File: config.mk
export PLATFORM = asap7
export DESIGN_NAME = csa_resolve
export DESIGN_NICKNAME = d
export VERILOG_FILES = /design/src/rtl/csa_resolve.sv
export SDC_FILE = /design/constraint.sdc
export NUM_CORES = 1
export LEC_CHECK = 0
export ABC_AREA = 1
export ABC_CLOCK_PERIOD_IN_PS = 500
export BUFFER_PORTS_ARGS = -buffer_cell BUFx2_ASAP7_75t_R
export CORE_MARGIN = 1.2
export CORE_UTILIZATION = 50
export CORNER = TC
export DETAILED_ROUTE_END_ITERATION = 10
export PLACE_DENSITY = 0.71
export SYNTH_ARGS = -nofsm -noshare
export SYNTH_HDL_FRONTEND = slang
export SYNTH_SLANG_ARGS = --single-unit
File: constraint.sdc
# times in ps, capacitances in fF
create_clock -name clk -period 500 [get_ports clk]
set_input_delay 25 -clock clk [delete_from_list [all_inputs] [get_ports clk]]
set_output_delay 25 -clock clk [all_outputs]
set_load 0.5 [all_outputs]
File: src/rtl/csa_resolve.sv
// ---------------------------------------------------------------------------
// csa_resolve
//   Resolves a carry-save pair (sum vector + carry vector) into its exact
//   binary value. The add runs over several cycles, CHUNK bits per cycle,
//   with the inter-chunk carry kept in a flop. This keeps the adder short.
//   Valid/ready handshake on both sides; one operation in flight at a time.
//
// Ports
//   clk        in   1          clock, all state on rising edge
//   rst_n      in   1          synchronous active-low reset
//   in_valid   in   1          in_sum/in_carry valid
//   in_ready   out  1          block can accept an operand pair (IDLE)
//   in_sum     in   WIDTH      sum vector, bit i weight 2^i
//   in_carry   in   WIDTH      carry vector, bit i weight 2^(i+1)
//   out_valid  out  1          out_value holds a finished result (DONE)
//   out_ready  in   1          consumer accepts out_value
//   out_value  out  WIDTH+2    in_sum + (in_carry << 1), unsigned
// ---------------------------------------------------------------------------
module csa_resolve #(
  parameter int WIDTH = 8,
  parameter int CHUNK = 2
) (
  input  logic               clk,
  input  logic               rst_n,
  input  logic               in_valid,
  output logic               in_ready,
  input  logic [WIDTH-1:0]   in_sum,
  input  logic [WIDTH-1:0]   in_carry,
  output logic               out_valid,
  input  logic               out_ready,
  output logic [WIDTH+1:0]   out_value
);

  localparam int W2 = WIDTH + 2;
  // Number of chunk steps; operands are zero-padded up to N*CHUNK bits.
  localparam int N  = (W2 + CHUNK - 1) / CHUNK;
  localparam int PW = N * CHUNK;
  localparam int IW = (N > 1) ? $clog2(N) : 1;
  localparam logic [IW-1:0] LAST_IDX = IW'(N - 1);

  typedef enum logic [1:0] {
    S_IDLE = 2'd0,
    S_BUSY = 2'd1,
    S_DONE = 2'd2
  } state_e;

  state_e          state_q;
  logic [PW-1:0]   a_q;
  logic [PW-1:0]   b_q;
  logic [PW-1:0]   r_q;
  logic [PW-1:0]   r_d;
  logic [IW-1:0]   idx_q;
  logic            cy_q;
  logic            in_ready_q;
  logic            out_valid_q;
  logic [W2-1:0]   out_value_q;
  logic [CHUNK:0]  chunk_sum_s;
  int              base_s;

  // One chunk of the carry-propagate add and the result vector it produces.
  always_comb begin
    base_s      = int'(idx_q) * CHUNK;
    chunk_sum_s = {1'b0, a_q[base_s +: CHUNK]}
                + {1'b0, b_q[base_s +: CHUNK]}
                + {{CHUNK{1'b0}}, cy_q};
    r_d                     = r_q;
    r_d[base_s +: CHUNK]    = chunk_sum_s[CHUNK-1:0];
  end

  // Control FSM, operand/result storage and registered handshake outputs.
  always_ff @(posedge clk) begin
    if (!rst_n) begin
      state_q     <= S_IDLE;
      a_q         <= '0;
      b_q         <= '0;
      r_q         <= '0;
      idx_q       <= '0;
      cy_q        <= 1'b0;
      in_ready_q  <= 1'b1;
      out_valid_q <= 1'b0;
      out_value_q <= '0;
    end else begin
      case (state_q)
        S_IDLE: begin
          if (in_valid) begin
            // Sum has weight 2^i; carry is pre-shifted to weight 2^(i+1).
            a_q        <= {{(PW-WIDTH){1'b0}}, in_sum};
            b_q        <= {{(PW-WIDTH-1){1'b0}}, in_carry, 1'b0};
            r_q        <= '0;
            idx_q      <= '0;
            cy_q       <= 1'b0;
            in_ready_q <= 1'b0;
            state_q    <= S_BUSY;
          end
        end
        S_BUSY: begin
          r_q  <= r_d;
          cy_q <= chunk_sum_s[CHUNK];
          if (idx_q == LAST_IDX) begin
            // The full result fits in W2 bits, so the final carry is zero.
            out_value_q <= r_d[W2-1:0];
            out_valid_q <= 1'b1;
            idx_q       <= '0;
            state_q     <= S_DONE;
          end else begin
            idx_q <= idx_q + IW'(1);
          end
        end
        S_DONE: begin
          // No bypass: a new operand is only taken once back in IDLE.
          if (out_ready) begin
            out_valid_q <= 1'b0;
            in_ready_q  <= 1'b1;
            state_q     <= S_IDLE;
          end
        end
        default: begin
          state_q     <= S_IDLE;
          idx_q       <= '0;
          cy_q        <= 1'b0;
          in_ready_q  <= 1'b1;
          out_valid_q <= 1'b0;
        end
      endcase
    end
  end

  assign in_ready  = in_ready_q;
  assign out_valid = out_valid_q;
  assign out_value = out_value_q;

endmodule

**After elaboration in Yosys (flattened, before gate mapping)**

Cells that the tools add are included.

- Equal/unequal tests: 6
- Div/mod/pow operators: 0
- Shifts and indexed selects: 4
- Multipliers: 0
- Add/sub/neg operators: 4
- Mux-type cells: 17
- Bitwise operators: 3
- $lt $le $gt $ge: 0
- Reductions and logical operators: 9

Operators with widths:

| operator | number |
|---|---|
| negator 4 -> 33 bit | 1 |
| variable shift 2 x 33 -> 10 bit, first input constant | 1 |
| indexed part select 2 x 33 -> 10 bit | 1 |
| one-hot mux 10 bit (2 select lines) | 1 |
| indexed part select 10 x 5 -> 2 bit | 2 |
| bitwise mux 10 bit | 1 |
| 2-to-1 mux 10 bit | 1 |
| one-hot mux 1 bit (3 select lines) | 3 |
| one-hot mux 3 bit (3 select lines) | 1 |
| AND reduction 3 bit | 3 |
| AND reduction 2 bit | 4 |
| 2-to-1 mux 2 bit | 3 |
| 2-to-1 mux 3 bit | 2 |
| inequality test 2 bit, second input constant | 3 |
| one-hot mux 2 bit (3 select lines) | 1 |
| 2-to-1 mux 1 bit | 4 |
| adder 2 x 2 -> 3 bit | 1 |
| adder 3 x 1 -> 3 bit | 1 |
| adder 3 x 1 -> 3 bit, second input constant | 1 |
| == test 3 bit, second input constant | 1 |
| NOT 1 bit | 3 |
| == test 2 x 1 -> 1 bit, second input constant | 1 |
| == test 2 bit, second input constant | 1 |
| logical NOT 2 bit | 1 |
| nonzero test 2 bit | 1 |

- Bits of input ports: 20
- Bits in latches: 0
- Memories: 0
- Memory bits (writable): 0
- Output and inout port bits: 12
- Memory bits (read-only): 0
- Logic and storage cells: 52
- Flip-flop bits (word level): 44

**Logic depth before layout (Yosys ltp)**

Gate-level depths: netlist of the first run.

- Depth in word-level cells: 6
- Depth in mapped cells: 13
- Mapped depth without buffers: 12

**Least setup slack after synthesis of the first run**

OpenSTA, ideal clock, no wires.

- Path kind: reg-to-reg
- Start: register idx_q[0]
- End: register out_value_q[7] (netlist: out_value[7])
- Path slack: 105.3 ps
- Cell stages (with the launch flop): 13
- Data arrival time: 374.4 ps
- Data required time: 479.7 ps
- Library setup time: 20.3 ps
- Cell sequence: DFFHQNx1 > BUFx6f > INVx1 > NOR2x1 > AO22x1 > OAI21x1 > FAx1 > INVx1 > FAx1 > INVx1 > NOR2x1 > NOR3x2 > NOR2x2

- Longest elaborated chain between the ends: 5
- Elaborated cells between the ends (all ways): 10
- Those cells by class: add/sub (3); eq/ne (1); shift (4); mux (1); reduce/logical (1)

Ends and longest elaborated chain:

| item | line | RTL |
|---|---|---|
| from (decl) | 52 | `logic [IW-1:0] idx_q;` |
| from (signal assigned) | 106 | `idx_q <= idx_q + IW'(1);` |
| indexed part select 10 x 5 -> 2 bit, on equally long branches | 63, 64 |  |
| adder 2 x 2 -> 3 bit | 64 | `+ {1'b0, b_q[base_s +: CHUNK]}` |
| adder 3 x 1 -> 3 bit | 65 | `+ {{CHUNK{1'b0}}, cy_q};` |
| indexed part select 2 x 33 -> 10 bit | 67 | `r_d[base_s +: CHUNK] = chunk_sum_s[CHUNK-1:0];` |
| bitwise mux 10 bit | 67 |  |
| to (signal assigned) | 101 | `out_value_q <= r_d[W2-1:0];` |
| to (decl) | 56 | `logic [W2-1:0] out_value_q;` |

Parallel ways exist; a longest one is shown, timed or not.
A chain may end at the register's enable or synchronous reset.

**Final worst setup path of the first run**

- Start: register idx_q[0]
- End: register r_q[7]

- Longest elaborated chain between the ends: 6
- Elaborated cells between the ends (all ways): 9
- Those cells by class: add/sub (3); shift (4); mux (2)

Ends and longest elaborated chain:

| item | line | RTL |
|---|---|---|
| indexed part select 10 x 5 -> 2 bit, on equally long branches | 63, 64 |  |
| adder 2 x 2 -> 3 bit | 64 |  |
| adder 3 x 1 -> 3 bit | 65 |  |
| indexed part select 2 x 33 -> 10 bit | 67 |  |
| bitwise mux 10 bit (*) | 67 |  |
| one-hot mux 10 bit (2 select lines) (*) | 83 | `case (state_q)` |
| to (signal assigned) | 97 | `r_q <= r_d;` |
| to (decl) | 50 | `logic [PW-1:0] r_q;` |

Mark *: on every way between the ends. The rest lies on a longest branch, timed or not.

==> results of run 1 <==
report_power, final:
group / internal [uW] / switching (uW) / total [uW]
clock network: 24.1 / 31.9 / 56.0
logic: 12.8 / 18.7 / 31.4
registers: 103 / 3.28 / 106
cells by family after synthesis:
family	synth area share
buffers and inverters	0.101
flip-flops	0.351
AO/OA/AOI/OAI	0.242
XOR/XNOR	0.00459
AND/OR/NAND/NOR	0.291
adder cells (fa/ha/maj)	0.0117
layout by cell type, fill, tap and decap left out, types with 3 or more instances in the layout:
| cell type | Yosys | final |
|---|---|---|
| AND2x2 | 18 | 18 |
| AND3x1 | 3 | 3 |
| AO21x1 | 5 | 5 |
| AO22x1 | 6 | 6 |
| AOI21x1 | 19 | 19 |
| BUFx2 | 7 | 38 |
| BUFx3 | 4 | 3 |
| DFFHQNx1 | 42 | 42 |
| INVx1 | 48 | 48 |
| NAND2x1 | 11 | 11 |
| NOR2x1 | 32 | 32 |
| NOR2x2 | 10 | 10 |
| NOR3x2 | 7 | 7 |
| OA21x2 | 21 | 21 |
| OAI21x1 | 22 | 22 |
per-stage QoR:
| step | power, uW | util | std cells | setup WS (ps) | area, sq um |
|---|---|---|---|---|---|
| finish | 194 | 0.573 | 360 | 42.6 | 38.6 |
| global route | 199 | 0.573 | 360 | 18.8 | 38.6 |
| CTS | 195 | 0.573 | 360 | 43.9 | 38.6 |
| detailed placement | 142 | 0.561 | 351 | 49.7 | 37.8 |
| global placement | 142 | 0.561 | 351 | 54.1 | 37.8 |
| floorplan | 138 | - | 271 | 105 | 34.9 |
state kept, by name (all words and copies together), names as in the netlist:
register,cells
idx_q,3
out_valid,1
in_ready,1
r_q,8
out_value,10
state_q,2
cy_q,1
b_q,8
a_q,8
layer usage:
layer	wire length, um	up-vias	global-route usage
M7	0	-	0
M6	0	0	0
M5	17	0	0.0178
M4	35	18	0.0250
M3	265	70	0.125
M2	223	1133	0.136
M1	-	895	-
worst max-delay path: cells and delay by family, from the launching register on:
family                   cells  cell delay [ps]
flip-flops                   1               86
adder cells (fa/ha/maj)      2               95
buffers and inverters        3               97
AND/OR/NAND/NOR              2               67
AO/OA/AOI/OAI                4               94
layout make-up:
| cell class | count | area share |
|---|---|---|
| Clock buffer | 8 | 0.0196 |
| Inverter | 48 | 0.0544 |
| Multi-Input combinational cell | 167 | 0.496 |
| Sequential cell | 42 | 0.317 |
| Tap cell | 60 | 0.0453 |
| Timing Repair Buffer | 35 | 0.0672 |
final timing paths:
| check | to | start | cells after the start | slack, ps |
|---|---|---|---|---|
| max | r_q[7] | idx_q[0] | 11 | 43 |
| min | a_q[5] | in_sum[5] | 3 | 5 |
| max reg2reg | r_q[7] | idx_q[0] | 11 | 43 |
| min reg2reg | out_valid | out_valid | 1 | 52 |
==> results.cfg, run 1 <==
[final_layout]
nets = 321
multiInputGateArea_sq_um = 19.2
drive_gt1_frac = 0.343
seqCellArea_sq_um = 12.2
antenna_cells = 0
area_delta_synth_final_pct = 10.6
n_fill_cell = 387

[route]
postRouteWirelength_um = 541
drtIter0Drc = 15
viasPerCell = 5.88
drt-wirelength-per-cell_um = 1.50
vias = 2116
ant_nets = 0
drtPass1Iterations = 2
drc = 0

[logic_synthesis]
post_synth.cell_area_avg_sq_um = 0.129
netlist_instances = 271
yosys_warnings = 1
synth_seq_cells = 42
synth_flop_cell = DFFHQNx1
yosys.area.top_type = DFFHQNx1
synth_area_leaders = DFFHQNx1 (35%), NOR2x1 (8.0%), OAI21x1 (7.3%)
synthesis.nets = 293
yosysMostFrequentCell = INVx1
async_reset_ff_frac = 0
ys_seq_area_frac = 0.351
syn_area_sq_um = 34.9
ys_types = 25
yosys.area.top_type_share = 0.351
synthTopCellsByCount = INVx1 (48), DFFHQNx1 (42), NOR2x1 (32), OAI21x1 (22), OA21x2 (21)

[cts]
cts_buffer_depth = 2
post-cts-setup-buffers = 0
postCtsHoldBufs = 1
cts_tree = built
insertion_delay_ps = 55
numCtsBuffers = 5
cts_root_buffer = BUFx2
cts_sinks = 42
cts-resized-gates = 0
htree_levels = 2
clkSlewWorstSetupHoldPaths_ps = 39

[run_status]
outcome = complete, no violations

[timing]
setup-tns-final_ps = 0
min_period_over_period = 0.915
rsz0062_at_grt = no
setup_violations = 0
post-route-min-period_ps = 457
hold_ws_ps = 5.02
hold_viol_final = 0
fmax_ghz = 2.19
slew_headroom = 0.276
maxSlewViolCount = 0
clock_skew_ps = 5.54
worst_pin_slew_ps = 232

[floorplanning]
initial_core_util = 0.519
fp.dieArea_sq_um = 116
placementRows = 30
die_x_um = 10.8
io_pins = 32
die_h_um = 10.8
core_sq_um = 67.4

[critical_path]
critPathCaptureType = register
start_kind = register
cpPeakStageDelay_ps = 86
worst_ep_arrival_time_ps = 495
cp_common_cell = INVx1
cp.required_ps = 538
crit_chain = INVx1, NOR2x1, AO22x1, OAI21x1, FAx1, INVx1, FAx1, INVx1, NOR2x1, OAI21x1, AOI21x1
crit_path_top_delay_cell = DFFHQNx1
worstSetupPathType = reg2reg
cp_max_fo = 7

[worst_hold_path]
hold_path_class = in2reg

[grt]
grt_util_all_layers = 0.0625
grt_pass1_vias = 2118
grt_pass1_wl_um = 926
grt-ovfl-total = 0
grt_max_degree = 32

[placed_design]
io_buffers = 31
globalplace.congestion = 0.540
dpl.hpwl_um = 407

[pwr]
leakagePower_uw = 0.0340
peakVddDrop_mv = 1.57
power_density_nw_per_um2 = 5020

[job]
drv_cap = 0
Note: power is estimated with default switching activity, not from simulation.
==> run 2, diff against run 1 <==
--- a/config.mk
+++ b/config.mk
@@ -6,13 +6,14 @@
 export NUM_CORES = 1
 export LEC_CHECK = 0
 export ABC_AREA = 1
-export ABC_CLOCK_PERIOD_IN_PS = 500
+export ABC_CLOCK_PERIOD_IN_PS = 404
 export BUFFER_PORTS_ARGS = -buffer_cell BUFx2_ASAP7_75t_R
 export CORE_MARGIN = 1.2
 export CORE_UTILIZATION = 50
 export CORNER = TC
 export DETAILED_ROUTE_END_ITERATION = 10
-export PLACE_DENSITY = 0.71
+export PLACE_DENSITY = 0.73
+export SETUP_SLACK_MARGIN = 15.0
 export SYNTH_ARGS = -nofsm -noshare
 export SYNTH_HDL_FRONTEND = slang
 export SYNTH_SLANG_ARGS = --single-unit
==> constraint.sdc (replaced) <==
# times in ps, capacitances in fF
create_clock -name clk -period 404 [get_ports clk]
set_input_delay 20.2 -clock clk [delete_from_list [all_inputs] [get_ports clk]]
set_output_delay 20.2 -clock clk [all_outputs]
set_load 0.5 [all_outputs]
==> run 2 against run 1 <==
Net effect: largest cell class unchanged; maximum frequency up 19%; combinational power rose by 53%; die area unchanged; sequential cell count stayed put; final cell count grew 9.7%; critical path depth unchanged; critical path type unchanged; via count up 8.1%; clock-buffer cell count unchanged; power rose by 28%; global-route usage is 0.26 points higher; routed wire length increased by 5.7%.
==> results.cfg, run 2 (synthesis gave the netlist of run 1 again) <==
[run_status]
outcome = complete, no violations

[timing]
post-route-min-period_ps = 385
worst_pin_slew_ps = 147
min_period_over_period = 0.952
setup_violations = 0
maxSlewViolCount = 0
clock_skew_ps = 5.34
rsz0062_at_grt = yes
fmax_ghz = 2.60
hold_viol_final = 0
finalWorstSetupSlack_ps = 19.4
slew_headroom = 0.540
hold_ws_ps = 9.05

[final_layout]
area_delta_synth_final_pct = 20.3
final_common_cell = BUFx2
nets = 356
multiInputGateArea_sq_um = 19.5
antenna_cells = 0
finalNonFillerCells = 395
post-route-util = 0.624
drive_gt1_frac = 0.451
n_fill_cell = 367
seqCellArea_sq_um = 12.3
final_cell_mix = BUFx2 (53), INVx1 (44), DFFHQNx1 (39), NOR2x1 (30), OAI21x1 (22)
largest_reg_flops = 10

[grt]
grt_use_m3 = 0.130
grt_pass1_wl_um = 957
m2_usage = 0.141
grt-ovfl-total = 0
grt_max_degree = 34
grt_pass1_vias = 2157
use_m4 = 0.0275
grt_util_all_layers = 0.0652
top_usage_layer = M2

[route]
drt-wirelength-per-cell_um = 1.45
vias = 2287
ant_nets = 0
drc = 0
viasPerCell = 5.79
drtPass1Iterations = 2
drtIter0Drc = 43
postRouteWirelength_um = 572

[critical_path]
cp.required_ps = 443
crit_chain = BUFx6f, NAND3x2, OAI22x1, NOR2x1, FAx1, INVx1, FAx1, BUFx3, AND4x2, OAI21x1, AOI21x1
cp_common_cell = FAx1
cp_num_buf_inv = 3
crit_path_top_delay_cell = DFFHQNx2
critPathCaptureType = register
ff2ff_setup_slack_ps = 19
critical-path-top-delay-family = flip-flops
cp_max_fo = 7
worst_ep_arrival_time_ps = 424
worstSetupPathType = reg2reg
start_kind = register
cpPeakStageDelay_ps = 90

[cts]
cts_tree = built
cts_sinks = 42
cts_root_buffer = BUFx2
htree_levels = 2
numCtsBuffers = 5
clkSlewWorstSetupHoldPaths_ps = 38
insertion_delay_ps = 55
cts_buffer_depth = 2

[floorplanning]
io_pins = 32
die_h_um = 10.8
fp.dieArea_sq_um = 116
placementRows = 30
initial_core_util = 0.519
die_x_um = 10.8
core_sq_um = 67.4

[placed_design]
place_inst = 360
io_buffers = 31
globalplace.congestion = 0.532
place_ws_ps = -2.38
dpl.hpwl_um = 413

[worst_hold_path]
hold_path_class = in2reg

[pwr]
power_density_nw_per_um2 = 5920
leakagePower_uw = 0.0397
peakVddDrop_mv = 1.97

[job]
drv_cap = 0
[run 2: per-stage QoR]
stage | TNS [ps] | total power, uW | area (sq um)
after floorplan | 0 | 171 | 34.9
after global placement | 0 | 179 | 38.6
after CTS | 0 | 246 | 40.4
after detailed placement | -2.38 | 179 | 38.6
after global routing | -2.16 | 256 | 42.0
final | 0 | 249 | 42.0
[run 2: cell type report]
cell class / count / area share
tap: 60 / 0.0416
timing repair buffer: 70 / 0.132
clock buffer: 8 / 0.0180
sequential: 42 / 0.292
multi-input combinational: 167 / 0.464
inverter: 48 / 0.0517
[run 2: routing by layer]
| layer | up-vias | wire length, um |
|---|---|---|
| M1 | 964 | - |
| M2 | 1226 | 220 |
| M3 | 79 | 294 |
| M4 | 18 | 40 |
| M5 | 0 | 17 |
| M6 | 0 | 0 |
| M7 | - | 0 |
[run 2: tightest hold or removal path, stage by stage]
cell and delay, ps:
BUFx2 13, INVx1 6, AND3x1 19, OA21x2 25
[run 2: repair_timing]
| item | in CTS | in global routing |
|---|---|---|
| endpoints found under the hold margin | 1 | 15 |
| hold buffers | 1 | 15 |
| setup buffers | 7 | 4 |
| setup endpoints to repair | 8 | 8 |
| resized for setup | 9 | 5 |
| gates cloned | 0 | 0 |
| pin swaps | 5 | 8 |
[run 2: worst paths after layout]
path | startpoint | to | depth (start not counted)
hold reg to reg | out_valid | out_valid | 1
hold / removal | out_ready | state_q[1] | 4
setup / recovery | idx_q[1] | r_q[1] | 11
setup reg to reg | idx_q[1] | r_q[1] | 11
[run 2: power by group]
| part | switching (uW) | leakage, uW | internal [uW] | total (uW) |
|---|---|---|---|---|
| logic | 25.6 | 0.0293 | 22.3 | 47.9 |
| clock network | 39.1 | 0.000853 | 29.8 | 68.9 |
| registers | 4.29 | 0.00946 | 128 | 132 |
==> run 3, diff against run 2 <==
--- a/config.mk
+++ b/config.mk
@@ -9,10 +9,10 @@
 export ABC_CLOCK_PERIOD_IN_PS = 404
 export BUFFER_PORTS_ARGS = -buffer_cell BUFx2_ASAP7_75t_R
 export CORE_MARGIN = 1.2
-export CORE_UTILIZATION = 50
+export CORE_UTILIZATION = 53
 export CORNER = TC
 export DETAILED_ROUTE_END_ITERATION = 10
-export PLACE_DENSITY = 0.73
+export PLACE_DENSITY = 0.77
 export SETUP_SLACK_MARGIN = 15.0
 export SYNTH_ARGS = -nofsm -noshare
 export SYNTH_HDL_FRONTEND = slang
==> run 3 against run 2 <==
Net effect: clock power is 8.9% higher; combinational power hardly changed; clock-buffer cell count is 1 lower; maximum frequency is 0.55% lower; sequential share of layout area is 0.36 points higher; register-to-register slack worse by 2 ps; first-iteration DRC count is 63% lower.
==> results.cfg, run 3 (synthesis gave the netlist of run 1 again) <==
[run_status]
outcome = complete, no violations

[final_layout]
n_fill_cell = 326
antenna_cells = 0
area_delta_synth_final_pct = 18.9
post-route-util = 0.659
fin_area_sq_um = 41.5
largest_reg_flops = 10
multiInputGateArea_sq_um = 19.3
drive_gt1_frac = 0.437
seqCellArea_sq_um = 12.3
final_cell_mix = BUFx2 (52), INVx1 (44), DFFHQNx1 (39), NOR2x1 (31), OAI21x1 (22)
final_common_cell = BUFx2
nets = 353

[timing]
clock_skew_ps = 6.47
fmax_ghz = 2.59
hold_ws_ps = 9.02
slew_headroom = 0.559
worst_pin_slew_ps = 141
rsz0062_at_grt = yes
setup_violations = 0
finalWorstSetupSlack_ps = 17.3
post-route-min-period_ps = 387
min_period_over_period = 0.957
maxSlewViolCount = 0
hold_viol_final = 0

[floorplanning]
fp.dieArea_sq_um = 111
die_x_um = 10.5
core_sq_um = 63.0
die_h_um = 10.5
placementRows = 29
initial_core_util = 0.555
io_pins = 32

[grt]
m2_usage = 0.143
use_m4 = 0.0292
grt_util_all_layers = 0.0668
grt-ovfl-total = 0
grt_max_degree = 34
grt_pass1_vias = 2179
grt_use_m3 = 0.136
top_usage_layer = M2
grt_pass1_wl_um = 964

[critical_path]
worst_ep_arrival_time_ps = 425
cp_common_cell = FAx1
crit_path_top_delay_cell = DFFHQNx2
critPathCaptureType = register
ff2ff_setup_slack_ps = 17
r2r_cells = 12
crit_chain = BUFx6f, NOR2x2, NAND2x2, OAI22x1, NOR2x1, FAx1, INVx1, FAx1, BUFx3, AND4x2, OAI21x1, AOI21x1
reg2reg_from = idx_q[0]
reg2reg_to = r_q[1]
cp_max_fo = 4
start_kind = register
worstSetupPathType = reg2reg
cp_num_buf_inv = 3
cpPeakStageDelay_ps = 78
critical-path-top-delay-family = simple AND/OR/NAND/NOR gates
cp.required_ps = 443

[route]
routed-wl-m4_um = 43
vias = 2174
viasPerCell = 5.57
drc = 0
wl_m2_um = 223
drt-wirelength-per-cell_um = 1.46
wl_m3_um = 288
postRouteWirelength_um = 569
drtIter0Drc = 16
ant_nets = 0
drtPass1Iterations = 2

[cts]
cts_buffer_depth = 2
clkSlewWorstSetupHoldPaths_ps = 41
insertion_delay_ps = 55
cts_tree = built
numCtsBuffers = 5
cts_sinks = 42
htree_levels = 2
cts_root_buffer = BUFx2

[worst_hold_path]
hold_path_class = in2reg
hp-start = out_ready
holdPathEnd = state_q[1]
hold_path_depth = 4

[placed_design]
place_ws_ps = -0.339
dpl.hpwl_um = 414
placed_area_sq_um = 38.5
io_buffers = 31
globalplace.congestion = 0.528

[pwr]
peakVddDrop_mv = 1.76
design_power_total_uw = 254
leakagePower_uw = 0.0386
power_density_nw_per_um2 = 6130

[job]
drv_cap = 0
==> run 3: power by group <==
group | switching, uW | internal (uW) | total (uW) | leakage [uW]
registers | 3.90 | 128 | 131 | 0.00946
logic | 25.6 | 22.3 | 47.9 | 0.0281
clock network | 40.6 | 34.3 | 75.0 | 0.00103
total | 70.2 | 184 | 254 | 0.0386
==> run 3: timing repair <==
item,CTS,global route
endpoints found under the setup margin,8,8
setup buffers,6,2
gates resized for setup,6,4
pin swaps,3,7
hold buffers,8,8
hold endpoints to repair,8,8
gates cloned,0,0
==> run 3: stage by stage <==
| stage | std cells | setup TNS (ps) |
|---|---|---|
| CTS | 380 | 0 |
| detailed placement | 358 | -0.339 |
| floorplan | 271 | 0 |
| global placement | 358 | 0 |
| global route | 390 | 0 |
| finish | 390 | 0 |
==> run 3: worst max-delay path by stage <==
| stage | startpoint | end | slack [ps] | cells after the start |
|---|---|---|---|---|
| final | idx_q[0] | r_q[1] | 17 | 12 |
| after global routing | idx_q[0] | out_value[1] | 4 | 12 |
| after CTS | idx_q[0] | r_q[1] | 16 | 11 |
| after detailed placement | idx_q[1] | out_value[1] | -0.3 | 11 |
| after global placement | idx_q[1] | out_value[1] | 6 | 11 |
| after floorplan | idx_q[0] | out_value[7] | 22 | 12 |
==> run 3: layout make-up <==
type                    instances  area share
clock buffers                   7      0.0186
well taps                      58      0.0407
repair buffers                 67       0.126
inverters                      48      0.0520
multi-input cells             167       0.465
flip-flops and latches         42       0.296
clock inverters                 1     0.00176
==> run 3: routing by layer <==
metal	up-vias	part of all wire
M7	-	0
M6	0	0
M5	0	0.023
M4	17	0.076
M3	71	0.51
M2	1126	0.39
M1	960	-
==> run 3: tightest hold or removal path: cells and delay by family <==
family / cells / cell delay [ps]
simple gates: 1 / 19
buf+inv: 2 / 19
compound gates: 1 / 25
